### src/rtl/sr_ctrl_pkg.sv
// Shared types and constants for the SR latch bank sequencer.
package sr_ctrl_pkg;

    // Sequencer phases: waiting for a request, driving S or R, quiet gap after a pulse.
    typedef enum logic [1:0] {
        IDLE    = 2'd0,
        PULSE   = 2'd1,
        RECOVER = 2'd2
    } state_t;

    // Requested operation encoding.
    localparam logic OP_SET = 1'b1;
    localparam logic OP_CLR = 1'b0;

    // Identifies which of the two requesters owns the current operation.
    typedef logic grant_id_t;

    localparam grant_id_t GID_REQ0 = 1'b0;
    localparam grant_id_t GID_REQ1 = 1'b1;

endpackage

### src/rtl/sr_rr_arb2.sv
// Two-way round-robin arbiter: a lone request wins outright, and on a tie the
// requester that was not granted last time wins.
module sr_rr_arb2
    import sr_ctrl_pkg::*;
(
    input  logic      req0,
    input  logic      req1,
    input  grant_id_t last_grant,
    input  logic      en,
    output logic      gnt_valid,
    output grant_id_t gnt_id
);

    // Pick the winner; ties alternate away from the previous winner.
    always_comb begin
        gnt_valid = en && (req0 || req1);
        gnt_id    = GID_REQ0;
        if (req0 && req1) begin
            gnt_id = ~last_grant;
        end else if (req1) begin
            gnt_id = GID_REQ1;
        end
    end

endmodule

### src/rtl/sr_latch_ctrl.sv
// Sequencer/arbiter driving timed S or R pulses into a bank of N SR latches.
// Optional readback compare of latch outputs is enabled by SR_READBACK_CHECK_EN.
module sr_latch_ctrl
    import sr_ctrl_pkg::*;
#(
    parameter int N         = 4,
    parameter int IW        = (N > 1) ? $clog2(N) : 1,
    parameter int PULSE_CYC = 2,
    parameter int REC_CYC   = 1
) (
    input  logic          clk,
    input  logic          rst,
    input  logic          req0,
    input  logic          op0,
    input  logic [IW-1:0] idx0,
    output logic          ack0,
    input  logic          req1,
    input  logic          op1,
    input  logic [IW-1:0] idx1,
    output logic          ack1,
    output logic [N-1:0]  s,
    output logic [N-1:0]  r,
    output logic          busy,
`ifdef SR_READBACK_CHECK_EN
    input  logic [N-1:0]  q_fb,
    output logic          err,
`endif
    output logic [N-1:0]  shadow
);

    localparam int CNT_MAX = (PULSE_CYC > REC_CYC) ? PULSE_CYC : REC_CYC;
    localparam int CNT_W   = (CNT_MAX > 1) ? $clog2(CNT_MAX) : 1;

    localparam logic [CNT_W-1:0] P_LOAD  = CNT_W'(PULSE_CYC - 1);
    localparam logic [CNT_W-1:0] R_LOAD  = CNT_W'(REC_CYC - 1);
    localparam logic [N-1:0]     ONE_BIT = N'(1);

    state_t           state_q, state_d;
    logic [CNT_W-1:0] cnt_q, cnt_d;
    logic             op_q, op_d;
    logic [IW-1:0]    idx_q, idx_d;
    grant_id_t        gid_q, gid_d;
    grant_id_t        last_grant_q, last_grant_d;
    logic [N-1:0]     s_q, s_d;
    logic [N-1:0]     r_q, r_d;
    logic [N-1:0]     shadow_q, shadow_d;
    logic             ack0_q, ack0_d;
    logic             ack1_q, ack1_d;
    logic             busy_q, busy_d;
`ifdef SR_READBACK_CHECK_EN
    logic             err_q, err_d;
`endif

    logic             arb_en;
    logic             gnt_valid;
    grant_id_t        gnt_id;
    logic             gnt_op;
    logic [IW-1:0]    gnt_idx;
    logic             gnt_idx_ok;
    logic [N-1:0]     gnt_mask;
    logic [N-1:0]     cur_mask;
    logic             ack_fire;
    grant_id_t        ack_id;

    // Arbitration only happens in IDLE, and not during an out-of-range ack cycle,
    // so a requester still holding req through its ack is not served twice.
    assign arb_en = (state_q == IDLE) && !ack0_q && !ack1_q;

    sr_rr_arb2 u_arb (
        .req0       (req0),
        .req1       (req1),
        .last_grant (last_grant_q),
        .en         (arb_en),
        .gnt_valid  (gnt_valid),
        .gnt_id     (gnt_id)
    );

    assign gnt_op     = (gnt_id == GID_REQ1) ? op1 : op0;
    assign gnt_idx    = (gnt_id == GID_REQ1) ? idx1 : idx0;
    assign gnt_idx_ok = (int'(gnt_idx) < N);
    assign gnt_mask   = ONE_BIT << gnt_idx;
    assign cur_mask   = ONE_BIT << idx_q;

    // Next-state logic: S/R default low so only one bit of one bus can ever be high.
    always_comb begin
        state_d      = state_q;
        cnt_d        = cnt_q;
        op_d         = op_q;
        idx_d        = idx_q;
        gid_d        = gid_q;
        last_grant_d = last_grant_q;
        s_d          = '0;
        r_d          = '0;
        shadow_d     = shadow_q;
        ack_fire     = 1'b0;
        ack_id       = gid_q;
`ifdef SR_READBACK_CHECK_EN
        err_d        = err_q;
`endif
        case (state_q)
            IDLE: begin
                if (gnt_valid) begin
                    op_d         = gnt_op;
                    idx_d        = gnt_idx;
                    gid_d        = gnt_id;
                    last_grant_d = gnt_id;
                    if (gnt_idx_ok) begin
                        state_d = PULSE;
                        cnt_d   = P_LOAD;
                        s_d     = (gnt_op == OP_SET) ? gnt_mask : '0;
                        r_d     = (gnt_op == OP_SET) ? '0 : gnt_mask;
                    end else begin
                        ack_fire = 1'b1;
                        ack_id   = gnt_id;
                    end
                end
            end
            PULSE: begin
                if (cnt_q == '0) begin
                    state_d = RECOVER;
                    cnt_d   = R_LOAD;
                    if (R_LOAD == '0) begin
                        ack_fire = 1'b1;
                    end
                end else begin
                    cnt_d = cnt_q - 1'b1;
                    s_d   = (op_q == OP_SET) ? cur_mask : '0;
                    r_d   = (op_q == OP_SET) ? '0 : cur_mask;
                end
            end
            RECOVER: begin
                if (cnt_q == '0) begin
                    state_d  = IDLE;
                    shadow_d = (op_q == OP_SET) ? (shadow_q | cur_mask) : (shadow_q & ~cur_mask);
`ifdef SR_READBACK_CHECK_EN
                    if ((|(q_fb & cur_mask)) != op_q) begin
                        err_d = 1'b1;
                    end
`endif
                end else begin
                    cnt_d = cnt_q - 1'b1;
                    if (cnt_q == CNT_W'(1)) begin
                        ack_fire = 1'b1;
                    end
                end
            end
            default: begin
                state_d = IDLE;
            end
        endcase
        ack0_d = ack_fire && (ack_id == GID_REQ0);
        ack1_d = ack_fire && (ack_id == GID_REQ1);
        busy_d = (state_d != IDLE);
    end

    // State and registered outputs; reset drops every drive immediately.
    always_ff @(posedge clk or posedge rst) begin
        if (rst) begin
            state_q      <= IDLE;
            cnt_q        <= '0;
            op_q         <= OP_CLR;
            idx_q        <= '0;
            gid_q        <= GID_REQ0;
            last_grant_q <= GID_REQ1;
            s_q          <= '0;
            r_q          <= '0;
            shadow_q     <= '0;
            ack0_q       <= 1'b0;
            ack1_q       <= 1'b0;
            busy_q       <= 1'b0;
`ifdef SR_READBACK_CHECK_EN
            err_q        <= 1'b0;
`endif
        end else begin
            state_q      <= state_d;
            cnt_q        <= cnt_d;
            op_q         <= op_d;
            idx_q        <= idx_d;
            gid_q        <= gid_d;
            last_grant_q <= last_grant_d;
            s_q          <= s_d;
            r_q          <= r_d;
            shadow_q     <= shadow_d;
            ack0_q       <= ack0_d;
            ack1_q       <= ack1_d;
            busy_q       <= busy_d;
`ifdef SR_READBACK_CHECK_EN
            err_q        <= err_d;
`endif
        end
    end

    assign s      = s_q;
    assign r      = r_q;
    assign shadow = shadow_q;
    assign ack0   = ack0_q;
    assign ack1   = ack1_q;
    assign busy   = busy_q;
`ifdef SR_READBACK_CHECK_EN
    assign err    = err_q;
`endif

endmodule

### config.mk
export PLATFORM = ihp-sg13g2
export DESIGN_NAME = sr_latch_ctrl
export DESIGN_NICKNAME = d
export VERILOG_FILES = /design/src/rtl/sr_ctrl_pkg.sv /design/src/rtl/sr_rr_arb2.sv /design/src/rtl/sr_latch_ctrl.sv
export SDC_FILE = /design/constraint.sdc
export NUM_CORES = 1
export LEC_CHECK = 0
export ABC_AREA = 1
export BUFFER_PORTS_ARGS = -buffer_cell sg13g2_buf_2
export CORE_MARGIN = 22
export CORE_UTILIZATION = 50
export DETAILED_ROUTE_END_ITERATION = 10
export GPL_TIMING_DRIVEN = 0
export PLACE_DENSITY = 0.75
export SYNTH_ARGS = -nofsm -noshare
export SYNTH_HDL_FRONTEND = slang
export SYNTH_HIERARCHICAL = 1
export SYNTH_SLANG_ARGS = --single-unit
### constraint.sdc
create_clock -name clk -period 1.08 [get_ports clk]
set_input_delay 0.162 -clock clk [delete_from_list [all_inputs] [get_ports clk]]
set_output_delay 0.162 -clock clk [all_outputs]
set_load 0.005 [all_outputs]
==> results of run 1 <==
==> cell usage in the layout (no fill, tap or decap), drive strengths merged <==
cell,synthesis,final
dfrbpq,23,23
nor3,2,2
nand3,12,12
nand2,55,55
a21oi,3,3
o21ai,5,5
nor2,13,13
nor2b,4,4
buf,3,44
nor4,1,1
inv,18,19
==> layer usage <==
metal   track usage, %  up-vias  share of wire [%]
Metal4               0        0                6.1
Metal2            12.9      445                 51
Metal1               -      531                  -
Metal3            6.57       32                 43
Metal5               0        -                  0
==> state kept, by name, indices dropped and copies added (netlist names) <==
register / flops
op_q: 1
shadow: 4
idx_q: 2
last_grant_q: 1
gid_q: 1
ack1: 1
state_q: 2
busy: 1
ack0: 1
s: 4
cnt_q: 1
r: 4
==> how the worst min path moves through the flow <==
stage / from / to / slack [ps]
after CTS: idx1[0] / idx_q[0] / 230
after detailed placement: gid_q / ack0 / 270
after global routing: idx1[0] / idx_q[0] / 240
after global placement: gid_q / ack0 / 260
after floorplan: gid_q / ack0 / 240
final: idx1[0] / idx_q[0] / 240
==> layout make-up <==
class	instances	area [µm²]
Fill cell	212	1430
Sequential cell	23	1130
Multi-Input combinational cell	95	797
Timing Repair Buffer	36	312
Inverter	18	118
Buffer	3	56.2
Clock buffer	5	45.4
Clock inverter	1	5.44
==> kinds of logic after synthesis <==
logic type             Yosys count  synth area share (%)
flip-flops                      23                  54.0
buffers and inverters           21                  8.35
AND/OR/NAND/NOR                 87                  33.9
AO/OA/AOI/OAI                    8                  3.74
==> report_power, final <==
group | switching (mW) | internal (mW)
logic | 0.490 | 0.382
clock network | 0.169 | 0.0953
registers | 0.0988 | 1.55
==> stage by stage <==
step	total power [mW]	instance area (µm²)	hold slack [ps]
2_1_floorplan	2.19	2090	243
3_3_place_gp	2.42	2300	261
3_5_place_dp	2.49	2360	271
4_1_cts	2.76	2420	232
5_1_grt	2.96	2460	238
6_report	2.79	2460	240
==> synthesized netlist by cell type, drive strengths merged <==
| cell | count | share of area (%) |
|---|---|---|
| dfrbpq | 23 | 54 |
| nor4 | 1 | 0.52 |
| a21oi | 3 | 1.6 |
| nand2 | 55 | 20 |
| o21ai | 5 | 2.2 |
| nor2 | 13 | 5.2 |
| inv | 18 | 5.7 |
| nand3 | 12 | 5.2 |
| nor3 | 2 | 1.2 |
| buf | 3 | 2.7 |
| nor2b | 4 | 1.9 |
==> worst max-delay path, cell delays in order, from the launching register on <==
cell and delay [ps]:
sg13g2_dfrbpq_2 210, sg13g2_nor4_2 140, sg13g2_nor2b_2 150, sg13g2_nand2_2 90
sg13g2_buf_8 100, sg13g2_buf_4 90, sg13g2_inv_1 40, sg13g2_nor2_1 40
sg13g2_nand2_1 50
==> what timing repair did <==
action                                  CTS  global route
setup buffers                             1             4
endpoints found under the setup margin    6             6
pin swaps                                 1             2
gates resized for setup                   3             2
==> results.md, run 1 <==
* synthesized cell area: 2090 µm²
* max-slew violations: 0
* number of unique standard cell types used by synthesis: 20
* largest fanout of any net on the critical path: 8
* mean instance size in the synthesized netlist: 15.0 µm²
* count of placed standard cells in the final layout, fillers left out: 181
* Layout Skew: 15.1 ps
* worst setup path start: state_q[1]
* number of placement rows: 16
* initial antenna violation count: 0
* number of setup violations in the final report: 0
* die boundary height: 109 µm
* total Metal3 wirelength after detailed routing: 1620 µm
* Worst Setup EP: busy
* unrepaired setup endpoints after global routing: no
* proportion of layout cells with a drive suffix above 1: 27.6%
* Worst Hold Depth: 5
* # IOs: 25
* Hold Crit Class: in2reg
* slew of the pin with the lowest slew margin: 242 ps
* endpoint kind of the worst setup timing path: register
* total grt overflow: 0
* I/O Buffers: 24
* number of buffers inserted during clock tree synthesis: 5
* Critical Path AT: 1100 ps
* IR drop worst, VDD: 15000 µV
* inserted tap cell count: 0
* clock insertion delay at the later pin of the skew report: 210 ps
* critical path data required time: 1160 ps
* number of iterations in the first detailed-routing pass: 4
* post-synth net total: 149
* reg2reg end: busy
* detailed-route DRC error count: 0
* total routed wirelength: 3770 µm
* Placeable Area: 3890 µm²
* Max Clk Rate: 979 MHz
* Detailed Route Iter0 Violations: 56
* die area: 11800 µm²
* number of antenna-violating nets in the routed design: 0
* cell at the root of the clock tree: sg13g2_buf_2
* total power density per cell area: 1130 nW/µm²
* number of cells after detailed placement: 170
* type of the worst setup path: reg2reg
* final worst-path cycle share: 94.6%
* worst slack, placed: -52.1 ps
* number of hold violations in the final report: 0
* sink count of the clock tree: 23
* Clock transition at path regs: 70 ps
* number of buffers inserted for hold repair after clock tree synthesis: 0
* final core utilization: 63.3%
* post-route Metal2 wirelength: 1920 µm
* worst reg2reg startpoint: state_q[1]
* nature of the critical path startpoint: register
* vias in the first global route: 977
* synthesis-to-layout area growth: 18.1%
* Starting Density: 53.6%
* Placer Congestion: 0.498
* max-fanout violation count: 0
* deepest clock path buffer count: 2
* # H-tree levels: 2
* largest net degree at the start of global routing: 9
* Slew HR: 90.3%
* reg-to-reg slack, setup: 60 ps
* number of cells produced by synthesis: 139
* DP Wirelength: 2940 µm
* number of diodes added for antenna fixing: 0
* detail-routed net length per standard cell: 20.8 µm
* Setup WS post-layout: 58.2 ps
* global router's overall resource usage: 4.67%
* via density per instance: 5.57
* routed via count: 1008
* Metal4 routed wirelength: 231 µm
* R2R depth: 8
* Yosys warning total: 4
* global-route wire length before repair: 5940 µm
* outcome: finished, final reports clean
* sequential element share of the synthesized area: 54.0%
* total number of nets in the final design: 192
* synthesis-stage register bit count: 23
* Horiz. Die Dim: 109 µm
* shortest period the worst path allows: 1020 ps
* leak pwr: 102 nW
* sum of negative setup slack: 0 ps
* TritonCTS clock tree: done
* # Max-Cap Violations: 0
No activity file was read; power rests on OpenSTA's default activity.
==> run 2: changes to the inputs <==
PLACE_DENSITY = 0.85   (was 0.75)
==> run 2 against run 1 <==
Cell count shrank 0.55%; global-route usage shrank 0.086 points; die area is the same; critical path depth shrank 1; largest power group unchanged; power grew 0.32%.
==> results.md, run 2 (synthesis gave the netlist of run 1 again) <==
* outcome: finished, final reports clean
* worst stage delay on the critical path: 210 ps
* Fin Hold WS: 243 ps
* cell-by-cell trace of the critical path: nor4_2 -> nor2b_2 -> nand2_2 -> buf_4 -> nor2_2 -> nand2_1 -> nand2_1
* # IOs: 25
* total power density per cell area: 1140 nW/µm²
* Placer Congestion: 0.515
* max-slew violations: 0
* multi-input gate area in the final layout: 797 µm²
* detail-routed net length per standard cell: 20.7 µm
* die boundary height: 109 µm
* # H-tree levels: 2
* largest net degree at the start of global routing: 9
* # Max-Cap Violations: 0
* Horiz. Die Dim: 109 µm
* synthesis-to-layout area growth: 18.1%
* inserted tap cell count: 0
* most common cell after layout, fill and taps aside: sg13g2_nand2_1
* global router's overall resource usage: 4.58%
* finished layout cell area: 2460 µm²
* die area: 11800 µm²
* detailed-route DRC error count: 0
* I/O Buffers: 24
* number of antenna-violating nets in the routed design: 0
* number of diodes added for antenna fixing: 0
* number of hold violations in the final report: 0
* Clock transition at path regs: 70 ps
* via density per instance: 5.45
* cell with the largest stage delay on the worst path: sg13g2_dfrbpq_2
* global-route wire length before repair: 5970 µm
* number of buffers inserted for hold repair after clock tree synthesis: 0
* largest delay contributor family on the critical path: simple AND/OR/NAND/NOR gates
* CP bufs+invs: 1
* Slew HR: 89.9%
* sink count of the clock tree: 23
* DP Wirelength: 2960 µm
* Hold Crit Class: in2reg
* IR drop worst, VDD: 12100 µV
* clock insertion delay at the later pin of the skew report: 200 ps
* shortest period the worst path allows: 1020 ps
* initial antenna violation count: 0
* type of the worst setup path: reg2reg
* routed via count: 981
* post-place instance area: 2360 µm²
* vias in the first global route: 1000
* highest-count cells in the layout ignoring fill and taps: sg13g2_nand2_1, sg13g2_buf_2, sg13g2_dfrbpq_1, sg13g2_inv_1, sg13g2_nand3_1
* post-layout total power: 2.80 mW
* endpoint kind of the worst setup timing path: register
* number of iterations in the first detailed-routing pass: 4
* TritonCTS clock tree: done
* final worst-path cycle share: 94.2%
* number of placement rows: 16
* largest fanout of any net on the critical path: 5
* leak pwr: 101 nW
* area used by sequential logic in the layout: 1130 µm²
* total routed wirelength: 3730 µm
* deepest clock path buffer count: 2
* fill cell count: 210
* Critical Path AT: 1100 ps
* count of placed standard cells in the final layout, fillers left out: 180
* cell at the root of the clock tree: sg13g2_buf_2
* nature of the critical path startpoint: register
* proportion of layout cells with a drive suffix above 1: 28.3%
* sum of negative setup slack: 0 ps
* final core utilization: 63.3%
* total grt overflow: 0
* Max Clk Rate: 983 MHz
* slew of the pin with the lowest slew margin: 252 ps
* number of cells after detailed placement: 170
* Crit path top cell by count: sg13g2_nand2_1
* max-fanout violation count: 0
* number of setup violations in the final report: 0
* Placeable Area: 3890 µm²
* total number of nets in the final design: 191
* number of buffers inserted during clock tree synthesis: 5
* Layout Skew: 6.48 ps
* Starting Density: 53.6%
* worst slack, placed: -33.9 ps
* Detailed Route Iter0 Violations: 77
* Setup WS post-layout: 62.5 ps
* critical path data required time: 1160 ps
==> run 2: cell count changes in the layout (fill, tap and decap cells not counted), sizes merged <==
| cell | before | now |
|---|---|---|
| buf | 44 | 43 |
==> run 2: final timing paths <==
check | depth (start not counted) | slack [ps] | endpoint | from
max | 7 | 60 | r[1] | state_q[1]
min | 5 | 240 | idx_q[1] | idx1[1]
max reg2reg | 7 | 60 | r[1] | state_q[1]
min reg2reg | 1 | 290 | ack0 | gid_q
max in group asynchronous | 4 | 440 | busy | rst
min in group asynchronous | 3 | 330 | r[0] | rst
==> run 2: routing by layer <==
layer | wire (µm) | vias up | part of all wire [%] | GRT usage, %
Metal4 | 147 | 0 | 3.9 | 0
Metal3 | 1580 | 32 | 42 | 6.89
Metal5 | 0 | - | 0 | 0
Metal1 | - | 526 | - | -
Metal2 | 2010 | 423 | 54 | 12.1
==> run 2: layout make-up <==
class	instances	share of cell area, %
Timing Repair Buffer	35	12.7
Clock inverter	1	0.221
Clock buffer	5	1.84
Buffer	3	2.28
Sequential cell	23	45.9
Inverter	18	4.79
Multi-Input combinational cell	95	32.3
==> run 2: what timing repair did <==
action / CTS / global route
endpoints found under the setup margin: 6 / 10
pin swaps: 0 / 1
setup buffers: 0 / 4
resized for setup: 3 / 2
cloned: 0 / 0
==> run 2: worst min-delay path: stages <==
cell,delay [ps]
sg13g2_buf_2,60
sg13g2_inv_1,30
sg13g2_nand2_1,60
sg13g2_nand2_2,50
sg13g2_o21ai_1,50
==> run 2: power by group <==
part	total (mW)	switching, mW	internal [mW]
registers	1.65	0.0941	1.55
logic	0.886	0.497	0.389
clock network	0.264	0.169	0.0953
